This design was run with a modified .lib file in place of the original IHP SG13G2 PDK's. Gate delays, capacitances and power were changed (see the excerpt below), so these are not the results of the original IHP SG13G2. The PDK's .lef, .gds and wire RC files are unchanged.

## config.mk

```make
export PLATFORM = ihp-sg13g2
export DESIGN_NAME = rf_write_arb
export DESIGN_NICKNAME = d
export VERILOG_FILES = /design/src/rtl/rf_write_arb.sv
export SDC_FILE = /design/constraint.sdc
export NUM_CORES = 1
export LEC_CHECK = 0
export ABC_CLOCK_PERIOD_IN_PS = 800
export CORE_MARGIN = 22
export CORE_UTILIZATION = 41
export CTS_CLUSTER_SIZE = 6
export DETAILED_ROUTE_END_ITERATION = 7
export DONT_BUFFER_PORTS = 1
export LIB_FILES = /design/modified/sg13g2_stdcell_typ_1p20V_25C.lib
export PLACE_DENSITY_LB_ADDON = 0.08
export SYNTH_ARGS = -nofsm -noshare
export SYNTH_HDL_FRONTEND = slang
export SYNTH_SLANG_ARGS = --single-unit
```

## constraint.sdc

```tcl
create_clock -name clk -period 0.8 [get_ports clk]
set_input_delay 0.04 -clock clk [delete_from_list [all_inputs] [get_ports clk]]
set_output_delay 0.04 -clock clk [all_outputs]
set_load 0.01 [all_outputs]
```

## src/rtl/rf_write_arb.sv

```systemverilog
// Two-port register-file write arbiter: port 0 has fixed priority, port 1 gets a forced grant after STARVE_LIMIT stalled cycles.
// Optional RF_WRITE_ARB_STATS_EN adds a saturating port-0 stall counter output.
module rf_write_arb #(
  parameter int STARVE_LIMIT = 4
) (
  input  logic        clk,
  input  logic        rst,
  input  logic        p0_valid,
  input  logic [4:0]  p0_reg,
  input  logic [31:0] p0_data,
  output logic        p0_ready,
  input  logic        p1_valid,
  input  logic [4:0]  p1_reg,
  input  logic [31:0] p1_data,
  output logic        p1_ready,
  output logic        RegWrite,
  output logic [4:0]  WriteRegister,
  output logic [31:0] WriteData
`ifdef RF_WRITE_ARB_STATS_EN
  ,
  output logic [15:0] p0_stall_cnt
`endif
);

  typedef enum logic {NORMAL, FORCE1} state_t;

  typedef struct packed {
    logic [4:0]  rg;
    logic [31:0] data;
  } wr_req_t;

  state_t     state;
  logic [2:0] starve_cnt;
  logic [2:0] cnt_nxt;
  logic       p0_xfer, p1_xfer;
  wr_req_t    req0, req1;

  assign req0 = '{rg: p0_reg, data: p0_data};
  assign req1 = '{rg: p1_reg, data: p1_data};

  always_comb begin
    p0_ready = 1'b0;
    p1_ready = 1'b0;
    if (!rst) begin
      case (state)
        NORMAL: begin
          p0_ready = 1'b1;
          p1_ready = !p0_valid;
        end
        FORCE1: p1_ready = 1'b1;
        default: ;
      endcase
    end
  end

  assign p0_xfer = p0_valid && p0_ready;
  assign p1_xfer = p1_valid && p1_ready;

  always_comb begin
    cnt_nxt = 3'd0;
    if (p1_valid && !p1_xfer)
      cnt_nxt = (starve_cnt == 3'd7) ? 3'd7 : starve_cnt + 3'd1;
  end

  always_ff @(posedge clk) begin
    if (rst) begin
      state         <= NORMAL;
      starve_cnt    <= 3'd0;
      RegWrite      <= 1'b0;
      WriteRegister <= 5'd0;
      WriteData     <= 32'd0;
    end else begin
      starve_cnt <= cnt_nxt;
      case (state)
        NORMAL:  if (p1_valid && cnt_nxt >= 3'(STARVE_LIMIT)) state <= FORCE1;
        FORCE1:  state <= NORMAL;
        default: state <= NORMAL;
      endcase
      // writes to r0 are accepted but never reach the register file
      if (p0_xfer) begin
        RegWrite      <= |req0.rg;
        WriteRegister <= req0.rg;
        WriteData     <= req0.data;
      end else if (p1_xfer) begin
        RegWrite      <= |req1.rg;
        WriteRegister <= req1.rg;
        WriteData     <= req1.data;
      end else begin
        RegWrite <= 1'b0;
      end
    end
  end

`ifdef RF_WRITE_ARB_STATS_EN
  always_ff @(posedge clk) begin
    if (rst)
      p0_stall_cnt <= 16'd0;
    else if (p0_valid && !p0_ready && p0_stall_cnt != 16'hFFFF)
      p0_stall_cnt <= p0_stall_cnt + 16'd1;
  end
`endif

endmodule

```

## ihp-sg13g2_excerpts/config.mk

```make
# Excerpt of ihp-sg13g2/config.mk
# A value set with ?= is a default, which the design's own settings replace.
export DONT_USE_CELLS += \
sg13g2_lgcp_1 \
sg13g2_sighold \
sg13g2_slgcp_1 \
sg13g2_dfrbp_2
export IO_PLACER_V ?= Metal2
export IO_PLACER_H ?= Metal3
export MIN_ROUTING_LAYER    ?= Metal2
export MAX_ROUTING_LAYER    ?= Metal5
```

## ihp-sg13g2_excerpts/tech.lef

```lef
# Excerpt of ihp-sg13g2/lef/sg13g2_tech.lef
LAYER Metal1
  TYPE ROUTING ;
  DIRECTION HORIZONTAL ;
  PITCH 0.42 ;
  WIDTH 0.16 ;
END Metal1
LAYER Metal2
  TYPE ROUTING ;
  DIRECTION VERTICAL ;
  PITCH 0.48 ;
  WIDTH 0.20 ;
END Metal2
LAYER Metal3
  TYPE ROUTING ;
  DIRECTION HORIZONTAL ;
  PITCH 0.42 ;
  WIDTH 0.20 ;
END Metal3
LAYER Metal4
  TYPE ROUTING ;
  DIRECTION VERTICAL ;
  PITCH 0.48 ;
  WIDTH 0.20 ;
END Metal4
LAYER Metal5
  TYPE ROUTING ;
  DIRECTION HORIZONTAL ;
  PITCH 0.42 ;
  WIDTH 0.20 ;
END Metal5
# Excerpt of ihp-sg13g2/lef/sg13g2_stdcell.lef
SITE CoreSite
  CLASS CORE ;
  SIZE 0.48 BY 3.78 ;
END CoreSite
```

## ihp-sg13g2_excerpts/setRC.tcl

```tcl
# Excerpt of ihp-sg13g2/setRC.tcl
# Resistance in kohm and capacitance in pF, per um of wire. Final timing uses extracted values instead.
set_layer_rc -layer Metal2 -resistance 2.53519E-03 -capacitance 1.69121E-04
set_layer_rc -layer Metal3 -resistance 1.54329E-03 -capacitance 1.82832E-04
set_layer_rc -layer Metal4 -resistance 6.31424E-04 -capacitance 1.66454E-04
set_layer_rc -layer Metal5 -resistance 6.84051E-04 -capacitance 8.57431E-05
set_wire_rc -signal -resistance 2.07259E-03 -capacitance 1.73072E-04
set_wire_rc -clock -resistance 2.48603E-03 -capacitance 1.44812E-04
```

## ihp-sg13g2_excerpts/modified/cells.lib

```liberty
/* Modified .lib (not the original IHP SG13G2 values) */
/* Excerpt of the modified library that the flow read. It holds, for a selection of cell families,
   the type with the most instances after synthesis (run 1). It also covers part of the worst setup
   path after layout (run 1). Delay tables are given for some arcs of that path, cut to the rows and
   columns near its slews and loads. Of an arc's conditions, only those that set its delay on the
   path are kept. Further tables are examples, with their first few index points only. Other cells,
   attributes and tables are omitted. */
/* /design/modified/sg13g2_stdcell_typ_1p20V_25C.lib (modified) */
library (sg13g2_stdcell_typ_1p20V_25C) {
  delay_model : table_lookup;
  capacitive_load_unit (1,pf);
  leakage_power_unit : "1pW";
  time_unit : "1ns";
  voltage_unit : "1V";
  nom_voltage : 1.2;
  power_lut_template (POWER_7x7ds1) {
    variable_1 : input_transition_time;
    variable_2 : total_output_net_capacitance;
  }
  lu_table_template (TIMING_DELAY_7x7ds1) {
    variable_1 : input_net_transition;
    variable_2 : total_output_net_capacitance;
  }
  power_lut_template (passive_POWER_7x1ds1) {
    variable_1 : input_transition_time;
  }
  cell (sg13g2_a21o_1) {
    area : 12.7008;
    pin (X) {
      direction : "output";
      function : "((A1*A2)+B1)";
      max_capacitance : 0.3;
      timing () {
        related_pin : "A1";
        timing_sense : positive_unate;
        timing_type : combinational;
        when : "!B1";
        cell_fall (TIMING_DELAY_7x7ds1) {
          index_1 ("0.0186, 0.0966");
          index_2 ("0.001, 0.0234");
          values ( \
            "0.0699438, 0.118309", \
            "0.0926546, 0.141535" \
          );
        }
      }
    }
    pin (A1) {
      direction : "input";
      capacitance : 0.0032611;
    }
    pin (A2) {
      direction : "input";
      capacitance : 0.00336881;
    }
    pin (B1) {
      direction : "input";
      capacitance : 0.00315796;
    }
  }
  cell (sg13g2_a221oi_1) {
    area : 14.5152;
    cell_leakage_power : 233.627;
    pin (Y) {
      direction : "output";
      function : "!((A1*A2)+(B1*B2)+C1)";
      max_capacitance : 0.3;
      internal_power () {
        related_pin : "C1";
        rise_power (POWER_7x7ds1) {
          index_1 ("0.0186, 0.0966, 0.174");
          index_2 ("0.001, 0.0234");
          values ( \
            "0.00390789, 0.00423555", \
            "0.00375765, 0.00398495", \
            "0.00389879, 0.00399014" \
          );
        }
      }
    }
    pin (A1) {
      direction : "input";
      capacitance : 0.00355986;
    }
    pin (A2) {
      direction : "input";
      capacitance : 0.00360296;
    }
    pin (B1) {
      direction : "input";
      capacitance : 0.00350944;
    }
    pin (B2) {
      direction : "input";
      capacitance : 0.00362471;
    }
    pin (C1) {
      direction : "input";
      capacitance : 0.00342708;
    }
  }
  cell (sg13g2_buf_1) {
    area : 7.2576;
    cell_leakage_power : 232.769;
    pin (X) {
      direction : "output";
      function : "A";
      max_capacitance : 0.3;
    }
    pin (A) {
      direction : "input";
      capacitance : 0.00181071;
    }
  }
  cell (sg13g2_dfrbpq_1) {
    area : 48.9888;
    cell_leakage_power : 576.883;
    pin (Q) {
      direction : "output";
      function : "IQ";
      max_capacitance : 0.3;
      timing () {
        related_pin : "CLK";
        timing_sense : non_unate;
        timing_type : rising_edge;
        cell_rise (TIMING_DELAY_7x7ds1) {
          index_1 ("0.0186, 0.0966, 0.174");
          index_2 ("0.001, 0.0234, 0.039");
          values ( \
            "0.10004, 0.141796, 0.169518", \
            "0.124085, 0.166209, 0.194006", \
            "0.140513, 0.18256, 0.210349" \
          );
        }
      }
    }
    pin (CLK) {
      direction : "input";
      capacitance : 0.00279738;
      internal_power () {
        rise_power (passive_POWER_7x1ds1) {
          index_1 ("0.0186, 0.0966, 0.174");
          values ( \
            "0.0117096, 0.0113001, 0.0113281" \
          );
        }
      }
    }
    pin (D) {
      direction : "input";
      capacitance : 0.00143382;
    }
    pin (RESET_B) {
      direction : "input";
      capacitance : 0.00513753;
    }
    ff (IQ,IQN) {
      clear : "RESET_B'";
      clocked_on : "CLK";
      next_state : "D";
    }
  }
  cell (sg13g2_dlygate4sd3_1) {
    area : 16.3296;
    pin (X) {
      direction : "output";
      function : "A";
      max_capacitance : 0.3;
      timing () {
        related_pin : "A";
        timing_sense : positive_unate;
        timing_type : combinational;
        cell_fall (TIMING_DELAY_7x7ds1) {
          index_1 ("0.0186, 0.0966");
          index_2 ("0.001, 0.0234");
          values ( \
            "0.312269, 0.380235", \
            "0.349805, 0.417751" \
          );
        }
      }
    }
    pin (A) {
      direction : "input";
      capacitance : 0.0012014;
    }
  }
  cell (sg13g2_inv_1) {
    area : 5.4432;
    cell_leakage_power : 119.706;
    pin (Y) {
      direction : "output";
      function : "!(A)";
      max_capacitance : 0.3;
      timing () {
        related_pin : "A";
        timing_sense : negative_unate;
        timing_type : combinational;
        cell_rise (TIMING_DELAY_7x7ds1) {
          index_1 ("0.0186, 0.0966, 0.174");
          index_2 ("0.001, 0.0234");
          values ( \
            "0.0146009, 0.0602768", \
            "0.0282817, 0.0904391", \
            "0.0351161, 0.114331" \
          );
        }
      }
    }
    pin (A) {
      direction : "input";
      capacitance : 0.00243733;
    }
  }
  cell (sg13g2_nand2b_1) {
    area : 9.072;
    cell_leakage_power : 153.055;
    pin (Y) {
      direction : "output";
      function : "!(!A_N*B)";
      max_capacitance : 0.3;
      timing () {
        related_pin : "A_N";
        timing_sense : positive_unate;
        timing_type : combinational;
        cell_fall (TIMING_DELAY_7x7ds1) {
          index_1 ("0.0186, 0.0966");
          index_2 ("0.001, 0.0234, 0.039");
          values ( \
            "0.0507467, 0.128536, 0.18044", \
            "0.0768351, 0.155104, 0.207133" \
          );
        }
      }
    }
    pin (A_N) {
      direction : "input";
      capacitance : 0.00197312;
    }
    pin (B) {
      direction : "input";
      capacitance : 0.00266233;
    }
  }
  cell (sg13g2_nor2_1) {
    area : 7.2576;
    cell_leakage_power : 130.19;
    pin (Y) {
      direction : "output";
      function : "!(A+B)";
      max_capacitance : 0.3;
      timing () {
        related_pin : "A";
        timing_sense : negative_unate;
        timing_type : combinational;
        cell_rise (TIMING_DELAY_7x7ds1) {
          index_1 ("0.0186, 0.0966");
          index_2 ("0.001, 0.0234, 0.039");
          values ( \
            "0.04027, 0.166, 0.252188", \
            "0.0629862, 0.195878, 0.282356" \
          );
        }
      }
      internal_power () {
        related_pin : "B";
        rise_power (POWER_7x7ds1) {
          index_1 ("0.0186, 0.0966");
          index_2 ("0.001, 0.0234, 0.039");
          values ( \
            "0.00128822, 0.00152917, 0.00153061", \
            "0.00124011, 0.00138309, 0.00140357" \
          );
        }
      }
    }
    pin (A) {
      direction : "input";
      capacitance : 0.00288865;
    }
    pin (B) {
      direction : "input";
      capacitance : 0.00277311;
    }
  }
  cell (sg13g2_o21ai_1) {
    area : 9.072;
    cell_leakage_power : 125.374;
    pin (Y) {
      direction : "output";
      function : "!((A1+A2)*B1)";
      max_capacitance : 0.3;
      timing () {
        related_pin : "A1";
        timing_sense : negative_unate;
        timing_type : combinational;
        cell_rise (TIMING_DELAY_7x7ds1) {
          index_1 ("0.0186, 0.0966, 0.174");
          index_2 ("0.001, 0.0234, 0.039");
          values ( \
            "0.0447838, 0.14983, 0.221759", \
            "0.0638834, 0.171541, 0.24366", \
            "0.0763023, 0.190123, 0.262505" \
          );
        }
      }
    }
    pin (A1) {
      direction : "input";
      capacitance : 0.00350641;
    }
    pin (A2) {
      direction : "input";
      capacitance : 0.00347422;
    }
    pin (B1) {
      direction : "input";
      capacitance : 0.00333802;
    }
  }
  cell (sg13g2_or2_1) {
    area : 9.072;
    cell_leakage_power : 162.002;
    pin (X) {
      direction : "output";
      function : "(A+B)";
      max_capacitance : 0.3;
      timing () {
        related_pin : "A";
        timing_sense : positive_unate;
        timing_type : combinational;
        cell_rise (TIMING_DELAY_7x7ds1) {
          index_1 ("0.0186, 0.0966");
          index_2 ("0.001, 0.0234");
          values ( \
            "0.0383294, 0.0831919", \
            "0.0636007, 0.108819" \
          );
        }
      }
    }
    pin (A) {
      direction : "input";
      capacitance : 0.00224656;
    }
    pin (B) {
      direction : "input";
      capacitance : 0.00209038;
    }
  }
  cell (sg13g2_tiehi) {
    area : 7.2576;
    cell_leakage_power : 91.1638;
    pin (L_HI) {
      direction : "output";
      function : "1";
    }
  }
}
```

# results with the modified .lib
Yosys cells after proc, flatten, opt, wreduce, memory -nomap -nowiden --
Index checks and enable logic that the tools add are counted.
Storage, ports and cells: register bits 42, input port bits 78, output and inout bits 40, word-level logic and storage cells 32
Operators by class: add/sub/neg operators 1, magnitude comparators 1, equal/unequal tests 1, multiplexer cells 14, bitwise operators 1, reductions and logical operators 9
Operators with widths (number):
- $mux 32 | 2
- $mux 5 | 2
- $reduce_or 5->1 | 2
- $mux 1 | 6
- $mux 3 | 2
- $logic_and 1x1->1 | 4
- $pmux 1 s2 | 2
- $add 3x1->3 const B | 1
- $eq 3x3->1 const B | 1
- $ge 3x3->1 const B | 1
- $logic_not 1->1 | 2
- $reduce_bool 2->1 | 1
- $not 1->1 | 1

Longest topological paths before layout --
Gate-level depths: netlist (run 1).
depth after elaboration 11, mapped depth 5, mapped depth without buffers 3

Worst setup path before layout (run 1) --
OpenSTA, ideal clock, no wires.
kind reg-to-reg, from register state, to register starve_cnt[2], library setup time 0.077 ns, data arrival time 0.435 ns, data required time 0.723 ns, path slack 0.288 ns, cell stages (with the launch flop) 6, buffers on the path 2, clock period less this slack 0.512 ns, cell sequence dfrbpq_1 nand2b_1 buf_4 buf_8 or2_1 nor2_1
Between the ends: longest elaborated chain between the ends 7
Ends and longest elaborated chain:
- start, declared | line 32 | state_t state;
- start signal, assigned | line 67 | state <= NORMAL;
- start signal, assigned | line 75 | NORMAL: if (p1_valid && cnt_nxt >= 3'(STARVE_LIMIT)) state <= FORCE1;
- start signal, assigned | line 76 | FORCE1: state <= NORMAL;
- $not 1->1
- $pmux 1 s2 (*) | line 45 | case (state)
- $mux 1 (*) | line 44 | if (!rst) begin
- $logic_and 1x1->1 (*) | line 57 | assign p1_xfer = p1_valid && p1_ready;
- $logic_not 1->1 (*) | line 61 | if (p1_valid && !p1_xfer)
- $logic_and 1x1->1 (*) | line 61
- $mux 3 (*) | line 61
- end signal, assigned | line 73 | starve_cnt <= cnt_nxt;
- end, declared | line 33 | logic [2:0] starve_cnt;
Mark *: on every way between the ends. The rest lies on a longest branch, timed or not. A chain may end at the register's enable or synchronous reset.

Worst setup path in the final report (run 1) --
from input port p0_reg[3], to register RegWrite
Between the ends: longest elaborated chain between the ends 2
Ends and longest elaborated chain:
- start, declared | line 9 | input logic [4:0] p0_reg,
- $reduce_or 5->1 | line 81 | RegWrite <= |req0.rg;
- $mux 1 | line 80 | if (p0_xfer) begin
- end signal, assigned | line 81
- end signal, assigned | line 85 | RegWrite <= |req1.rg;
- end, declared | line 16 | output logic RegWrite,
No other way between the ends.

The excerpt's cells in the synthesized netlist (run 1) --
Cells by type:
- dfrbpq_1 | number 42, area 2057.5 µm²
- nor2_1 | number 42, area 304.8 µm²
- a221oi_1 | number 38, area 551.6 µm²
- buf_1 | number 8, area 58.1 µm²
- nand2b_1 | number 3, area 27.2 µm²
- inv_1 | number 2, area 10.9 µm²
- a21o_1 | number 1, area 12.7 µm²
- o21ai_1 | number 1, area 9.1 µm²
- or2_1 | number 1, area 9.1 µm²
- tiehi | number 1, area 7.3 µm²
- types not in the excerpt (9) | number 99, area 1032.4 µm²
- all cells | number 238, area 4080.6 µm²

Worst setup path after layout (run 1), arc by arc --
With extracted wires. A load is pins plus wire; the timer also models wire resistance, so a delay can differ from the table's value at that load.
Launch: kind input-to-reg, arrival at the input port 0.0400 ns
Arc by arc:
- dlygate4sd3_1 | pins A -> X, transitions fall -> fall, wire delay to the input 0.0000 ns, input slew 0.0001 ns, fanout 2, load capacitance 0.0084 pF, cell delay 0.3257 ns, arrival at the output 0.3657 ns
- nand2b_1 | pins A_N -> Y, transitions fall -> fall, wire delay to the input 0.0001 ns, input slew 0.0453 ns, fanout 1, load capacitance 0.0035 pF, cell delay 0.0685 ns, arrival at the output 0.4343 ns
- dlygate4sd3_1 | pins A -> X, transitions fall -> fall, wire delay to the input 0.0000 ns, input slew 0.0396 ns, fanout 1, load capacitance 0.0042 pF, cell delay 0.3320 ns, arrival at the output 0.7664 ns
- a21o_1 | pins A1 -> X, transitions fall -> fall, wire delay to the input 0.0000 ns, input slew 0.0350 ns, fanout 1, load capacitance 0.0057 pF, cell delay 0.0850 ns, arrival at the output 0.8514 ns
At the end point: data arrival time 0.8514 ns, data required time 0.9169 ns, path slack 0.0655 ns

# results with the modified .lib
==> qor.txt, run 1 <==
DR vias/cell - 6.06
Metal4 Wirelength - 87 microns
power density cells - 985 mW/mm^2
CTS Buf Count - 9
Die ar. - 0.0207 sq mm
Die Y - 144 microns
clock skew - 0.00375 ns
most numerous cell on the critical path - dlygate4sd3_1
1st-iter DRT viols - 95
largest net degree at the start of global routing - 76
P&R area growth vs syn - 8.80%
worst-skew pair later-pin latency - 0.19 ns
mapped cell area - 0.00408 sq mm
highest clock rate - 1360 MHz
Reg clk slew, reported paths - 0.04 ns
total wire length - 9.53 mm
# hold bufs at CTS - 3
min-delay worst type - input pin to flip-flop
hpwl dp - 7.23 mm
post-route minimum period - 0.734 ns
TritonCTS clock tree - done
WL Metal2 - 5.15 mm
Power, Total - 0.00437 W
CP startpoint kind - input pin
TritonCTS Sinks - 42
Final Setup Violations - 0
status - complete, but fails checks
final hold slack - -0.103 ns
Setup WS post-layout - 0.0655 ns
TritonRoute pass-1 iters - 4
failing checks - hold timing
leakage - 530 nW
diodes inserted - 0
Initial Utilization - 41.8%
initial antenna violation count - 0
sequential share of the synthesized area - 50.4%
Final Slew Violations - 0
worst path cell trace - dlygate4sd3_1 -> nand2b_1 -> dlygate4sd3_1 -> a21o_1
synth unique cells - 19
post-route ant nets - 0
Final Hold Fails - 38
Via Count - 1,745
CP max-delay cell - dlygate4sd3_1
Required @ worst endpoint - 0.92 ns
CP peak stage delay - 0.33 ns
Max-Cap Viols - 0
Die Span X - 144 microns
Mapped Cells - 238
PortBufs - 0
worst-margin pin slew - 0.176 ns
period utilization - 91.8%
CP Max Fanout - 2
Bufs on Longest Clock Path - 2
kind of critical path - input pin to flip-flop
Warnings, synthesis - 1
nets@finish - 362
Setup Buffers After CTS - 0
RSZ-0062 raised after global routing - false
I/O pin total - 118
worst vdd ir - 5950 uV
global-route wire length before repair - 13.6 mm
n_taps - 0
max-fanout violation count - 0
fraction of layout instances using a drive strength above 1 - 7.99%
setup TNS - 0 ns
wire length per cell - 33.1 microns
#FFs+latches synth - 42
CORE AREA - 0.00977 sq mm
routed wl Metal3 - 4.28 mm
FP Rows - 26
root buffer cell - buf_4
pre-CTS WS - 0.146 ns
vias in the first global route - 1,819
Slew HR - 93.0%
Avg Cell Area, Syn - 17.1 sq um
Residual DRC - 0
Worst EP arrival - 0.85 ns
CTS H-tree depth - 3
grt total ovfl - 0
total track usage - 6.41%
Crit. End Element - flip-flop
GPL Wtd Cong - 0.521
-- sequential cells by signal (all words and copies together) (netlist names) --
name / count
RegWrite: 1
WriteData: 32
WriteRegister: 5
starve_cnt: 3
state: 1
-- area by class of cell --
type	count	area, sq um
clock buffers	15	218
fillers	624	5330
inverters	2	10.9
multi-input cells	167	1660
repair buffers	20	191
tie cells	42	305
flip-flops and latches	42	2060
-- worst max-delay path: cells and delay by family --
family	cells	cell delay, ns
buffers and inverters	2	0.66
AO/OA/AOI/OAI	1	0.08
AND/OR/NAND/NOR	1	0.07
-- power breakdown --
part / switching [W] / internal, W
logic: 0.000111 / 0.000105
registers: 0.0000896 / 0.00316
clock network: 0.000494 / 0.000410
-- cell usage in the layout, fill, tap and decap left out, drive strengths merged --
cell and n:
nor4 2, a21o 1, or2 1, a221oi 38, dfrbpq 42, nand2 1
dlygate4sd3 3, buf 32, nor2 42, o21ai 1, a21oi 2, nor2b 38
nand3b 1, tiehi 42, inv 2, nand2b 3, nor3 37
-- cells in the mapped netlist, drive strengths merged --
cell type  instances  area share [%]
a21o               1            0.31
a21oi              2            0.44
a221oi            38              14
buf               26             8.6
dfrbpq            42              50
inv                2            0.27
nand2              1            0.18
nand2b             3            0.67
nand3b             1            0.31
nor2              42             7.5
nor2b             38             8.4
nor3              37             8.2
nor4               2            0.53
o21ai              1            0.22
or2                1            0.22
tiehi              1            0.18
-- final timing paths --
| kind | start | endpoint | slack (ns) | depth (start not counted) |
|---|---|---|---|---|
| worst max-delay path | p0_reg[3] | RegWrite | 0.07 | 4 |
| worst min register to register | starve_cnt[0] | starve_cnt[0] | 0.20 | 1 |
| worst max register to register | state | WriteData[9] | 0.16 | 5 |
| worst min-delay path | rst | WriteData[20] | -0.10 | 1 |
-- metrics by stage --
stage               utilization, %  cells  hold slack, ns  cell area (sq um)
finish                        45.5    288          -0.103               4440
global route                  45.5    288          -0.111               4440
CTS                           45.4    288          -0.101               4430
detailed placement            42.6    270           0.104               4160
global placement              42.6    270           0.102               4160
floorplan                        -    279           0.144               4380
-- routing by layer --
layer,track usage (%),vias to the layer above,share of wire [%]
Metal1,-,942,-
Metal3,9.96,21,45
Metal4,0,0,0.91
Metal2,16.5,782,54
Metal5,0,-,0
-- logic make-up (layout without fill, tap and decap cells) --
logic type             Yosys count  after routing  synth area share (%)
buffers and inverters           28             37                  8.85
AOI/OAI and AO/OA               42             42                  14.5
DFF                             42             42                  50.4
other                            1             42                 0.178
and+or+nand+nor                125            125                  26.1
-- timing repair --
action | CTS | global route
hold endpoints to repair | 38 | 37
setup endpoints to repair | 1 | 1
resized for setup | 1 | 1
(Power assumes the default switching activity.)
==> run 2, diff against run 1 <==
--- a/config.mk
+++ b/config.mk
@@ -6,11 +6,12 @@
 export NUM_CORES = 1
 export LEC_CHECK = 0
 export ABC_CLOCK_PERIOD_IN_PS = 800
+export BUFFER_PORTS_ARGS = -buffer_cell sg13g2_buf_2
+export CAP_MARGIN = 20
 export CORE_MARGIN = 22
 export CORE_UTILIZATION = 41
 export CTS_CLUSTER_SIZE = 6
 export DETAILED_ROUTE_END_ITERATION = 7
-export DONT_BUFFER_PORTS = 1
 export LIB_FILES = /design/modified/sg13g2_stdcell_typ_1p20V_25C.lib
 export PLACE_DENSITY_LB_ADDON = 0.08
 export SYNTH_ARGS = -nofsm -noshare
# results with the modified .lib
==> run 2 against run 1 <==
Compared with the run above:
- the flow now finishes without violations
- global-route usage up 0.80 points
- fmax down 0.21%
- setup slack worse by 0.0015 ns
- register-to-register slack worse by 0.06 ns
- power up 5.9%
- largest cell class unchanged
- clock skew up 0.0039 ns
- design area up 30%
- wire length up 14%
- highest routed layer unchanged
- clock power up 1%
- combinational power up 140%
- via count up 28%
==> qor.txt, run 2 (same netlist as run 1, synthesis figures left out) <==
leakage - 441 nW
Storage cell area - 0.00206 sq mm
global-route wire length before repair - 16.0 mm
Largest Register - WriteData
Final Hold Fails - 0
status - complete, no violations
root buffer cell - buf_4
DR vias/cell - 5.14
vias in the first global route - 2,439
max-fanout violation count - 0
nets@finish - 508
multi-input logic area - 0.00166 sq mm
P&R area growth vs syn - 41.0%
diodes inserted - 0
Residual DRC - 0
Crit. End Element - output pin
TritonCTS Sinks - 42
worst vdd ir - 7120 uV
Initial Utilization - 41.8%
CTS Buf Count - 9
Placed Cells - 414
Required @ worst endpoint - 0.76 ns
total wire length - 10.9 mm
PortBufs - 117
TritonRoute pass-1 iters - 4
Die ar. - 0.0207 sq mm
Reg clk slew, reported paths - 0.04 ns
most common cell after layout, fill and taps aside - buf_2
power density cells - 805 mW/mm^2
CORE AREA - 0.00977 sq mm
worst-margin pin slew - 0.169 ns
Via Count - 2,230
Bufs on Longest Clock Path - 2
CP Max Fanout - 8
# fillers - 579
CTS H-tree depth - 3
wire length per cell - 25.1 microns
post-route ant nets - 0
hpwl dp - 8.82 mm
TritonCTS clock tree - done
largest net degree at the start of global routing - 9
Die Span X - 144 microns
largest registers - WriteData: 32 flops, WriteRegister: 5 flops, starve_cnt: 3 flops
Largest register FFs - 32
CP peak stage delay - 0.12 ns
1st-iter DRT viols - 140
Die Y - 144 microns
I/O pin total - 118
Worst EP arrival - 0.70 ns
FP Rows - 26
total track usage - 7.21%
CP startpoint kind - flip-flop
Slew HR - 93.2%
Final Slew Violations - 0
commonest cells after routing, fill and taps aside - 127 x buf_2, 42 x dfrbpq_1, 42 x tiehi, 42 x nor2_1
period utilization - 92.0%
clock skew - 0.00770 ns
kind of critical path - flip-flop to output pin
GPL Wtd Cong - 0.530
CP max-delay cell - dfrbpq_1
fraction of layout instances using a drive strength above 1 - 33.4%
most numerous cell on the critical path - buf_8
final std cells w/o fill - 434
highest clock rate - 1360 MHz
Max-Cap Viols - 0
worst-skew pair later-pin latency - 0.20 ns
final hold slack - 0.00972 ns
post-route minimum period - 0.736 ns
initial antenna violation count - 0
min-delay worst type - input pin to flip-flop
grt total ovfl - 0
n_taps - 0
worst path cell trace - nand2b_2 -> buf_8 -> buf_8 -> nor2b_1 -> buf_2
Final Setup Violations - 0
## run 2: cell types whose count changed in the layout (fill, tap and decap cells not counted)
cell | previous run | this run
buf_2 | 6 | 127
buf_1 | 10 | 33
buf_8 | 0 | 2
buf_4 | 16 | 15
dlygate4sd3_1 | 3 | 4
nand2b_1 | 3 | 2
nand2b_2 | 0 | 1
nor2b_1 | 37 | 38
nor2b_2 | 1 | 0
## run 2: path summary, 6_finish.rpt
kind	from	slack, ns	cells after the start	end
worst max-delay path	state	0.06	5	p1_ready
worst min-delay path	p0_data[11]	0.01	3	WriteData[11]
worst max register to register	state	0.10	5	WriteData[1]
worst min register to register	starve_cnt[0]	0.20	1	starve_cnt[0]
## run 2: layout make-up
cell class	instances	share of cell area, %
clock buffers	15	3.78
tie cells	42	5.30
inverters	2	0.189
multi-input cells	167	28.8
repair buffers	166	26.1
flip-flops and latches	42	35.8
## run 2: through the flow
step / cell area [sq um] / total power (W) / utilization, % / setup TNS [ns] / setup WS [ns]
after floorplan: 4380 / 0.00350 / - / 0 / 0.288
after global placement: 5430 / 0.00373 / 55.6 / 0 / 0.176
after detailed placement: 5430 / 0.00374 / 55.6 / 0 / 0.138
after CTS: 5700 / 0.00466 / 58.4 / 0 / 0.0110
after global routing: 5760 / 0.00481 / 58.9 / -0.00370 / -0.00370
final: 5760 / 0.00463 / 58.9 / 0 / 0.0640
## run 2: critical path, delay by kind of cell, from the launching register on
family	cells	cell delay (ns)
buffers and inverters	3	0.22
DFF	1	0.12
and+or+nand+nor	2	0.16
## run 2: power by group
group | switching [W] | total (W) | internal (W)
Sequential | 0.0000339 | 0.00320 | 0.00316
Clock | 0.000504 | 0.000914 | 0.000410
Combinational | 0.000299 | 0.000520 | 0.000221
Total | 0.000837 | 0.00463 | 0.00379
## run 2: repair_timing
item / CTS / global route
gates resized for setup: 3 / 2
setup buffers: 0 / 1
hold endpoints to repair: 2 / 2
hold buffers: 2 / 2
setup endpoints to repair: 1 / 1
## run 2: routing by layer
layer	vias to the layer above	wire length, microns	global-route usage [%]	part of all wire (%)
Metal5	-	0	0	0
Metal4	0	39	0	0.36
Metal3	13	4840	11.0	44
Metal2	977	6020	18.9	55
Metal1	1240	-	-	-
==> run 3, diff against run 2 <==
--- a/config.mk
+++ b/config.mk
@@ -5,11 +5,10 @@
 export SDC_FILE = /design/constraint.sdc
 export NUM_CORES = 1
 export LEC_CHECK = 0
-export ABC_CLOCK_PERIOD_IN_PS = 800
 export BUFFER_PORTS_ARGS = -buffer_cell sg13g2_buf_2
 export CAP_MARGIN = 20
 export CORE_MARGIN = 22
-export CORE_UTILIZATION = 41
+export CORE_UTILIZATION = 48
 export CTS_CLUSTER_SIZE = 6
 export DETAILED_ROUTE_END_ITERATION = 7
 export LIB_FILES = /design/modified/sg13g2_stdcell_typ_1p20V_25C.lib
# results with the modified .lib
==> run 3 against run 2 <==
Compared with the run above:
- clock power decreased by 2.7%
- largest cell class unchanged
- fmax increased by 2.5%
- die area decreased by 10%
- sequential share of layout area increased by 0.54 points
- critical path type unchanged
- power decreased by 0.87%
==> qor.txt, run 3 (same netlist as run 1, synthesis figures left out) <==
wire length per cell - 23.9 microns
I/O pin total - 118
kind of critical path - flip-flop to output pin
Die Y - 136 microns
initial antenna violation count - 0
Max-Cap Viols - 0
Die Span X - 136 microns
total wire length - 10.3 mm
worst-skew pair later-pin latency - 0.19 ns
pre-CTS WS - 0.125 ns
vias in the first global route - 2,378
family with the most delay on the worst path - buffers and inverters
Setup Buffers After CTS - 0
Crit. End Element - output pin
setup TNS - 0 ns
clock skew - 0.00348 ns
worst-margin pin slew - 0.163 ns
Largest register FFs - 32
max-fanout violation count - 0
DR vias/cell - 5.09
Via Count - 2,193
TritonCTS Sinks - 42
Reg clk slew, reported paths - 0.04 ns
TritonCTS clock tree - done
largest registers - WriteData: 32 flops, WriteRegister: 5 flops, starve_cnt: 3 flops
PortBufs - 117
RSZ-0062 raised after global routing - false
crit path buf inv count - 3
leakage - 311 nW
n_taps - 0
worst path cell trace - nand2b_1 -> buf_8 -> buf_2 -> nor2b_1 -> buf_2
CTS Buf Count - 9
final hold slack - 0.00436 ns
total track usage - 7.73%
root buffer cell - buf_4
post-route cell area - 0.00567 sq mm
period utilization - 89.8%
Required @ worst endpoint - 0.76 ns
P&R area growth vs syn - 39.0%
Worst EP arrival - 0.68 ns
Final Hold Fails - 0
post-route ant nets - 0
grt total ovfl - 0
nets@finish - 505
# hold bufs at CTS - 0
FP Rows - 24
CORE AREA - 0.00832 sq mm
PostCTS Resize Cnt - 0
CP max-delay cell - dfrbpq_1
TritonRoute pass-1 iters - 4
Die ar. - 0.0186 sq mm
post-route minimum period - 0.718 ns
placed instance area - 0.00544 sq mm
diodes inserted - 0
Residual DRC - 0
most numerous cell on the critical path - buf_2
fraction of layout instances using a drive strength above 1 - 32.5%
Bufs on Longest Clock Path - 2
GPL Wtd Cong - 0.551
Final Slew Violations - 0
CP Max Fanout - 7
Largest Register - WriteData
CP startpoint kind - flip-flop
largest net degree at the start of global routing - 9
1st-iter DRT viols - 111
power density cells - 810 mW/mm^2
highest clock rate - 1390 MHz
Final Setup Violations - 0
CP peak stage delay - 0.12 ns
min-delay worst type - input pin to flip-flop
status - complete, no violations
CTS H-tree depth - 3
Power, Total - 0.00459 W
most common cell after layout, fill and taps aside - buf_2
global-route wire length before repair - 15.5 mm
Initial Utilization - 49.1%
# fillers - 452
worst vdd ir - 7530 uV
hpwl dp - 8.71 mm
Setup WS post-layout - 0.0817 ns
commonest cells after routing, fill and taps aside - 124 x buf_2, 42 x dfrbpq_1, 42 x tiehi, 42 x nor2_1
Slew HR - 93.5%
## run 3: layout make-up
type | count | area (sq um) | area share, %
Multi-Input combinational cell | 167 | 1650 | 29.2
Inverter | 2 | 10.9 | 0.192
Clock buffer | 15 | 218 | 3.84
Sequential cell | 42 | 2060 | 36.3
Tie cell | 42 | 305 | 5.38
Timing Repair Buffer | 163 | 1420 | 25.1
## run 3: power breakdown
part,switching [W],internal (W)
clock network,0.000479,0.000409
logic,0.000292,0.000211
registers,0.0000353,0.00316
total,0.000806,0.00378
## run 3: path summary, 6_finish.rpt
kind,start,cells past startpoint,to,slack [ns]
worst max-delay path,state,5,p1_ready,0.08
worst max register to register,state,5,WriteData[11],0.12
worst min-delay path,rst,2,WriteData[30],0.004
worst min register to register,starve_cnt[0],1,starve_cnt[0],0.20
## run 3: metrics by stage
stage | std cells | util (%)
after CTS | 431 | 68.0
after detailed placement | 416 | 65.4
after global routing | 431 | 68.2
final | 431 | 68.2
after global placement | 416 | 65.4
after floorplan | 279 | -
## run 3: metal layers
| metal | vias to the layer above | GRT usage (%) | wire length [microns] |
|---|---|---|---|
| Metal1 | 1233 | - | - |
| Metal2 | 948 | 20.1 | 5690 |
| Metal3 | 12 | 11.9 | 4540 |
| Metal4 | 0 | 0 | 64 |
| Metal5 | - | 0 | 0 |
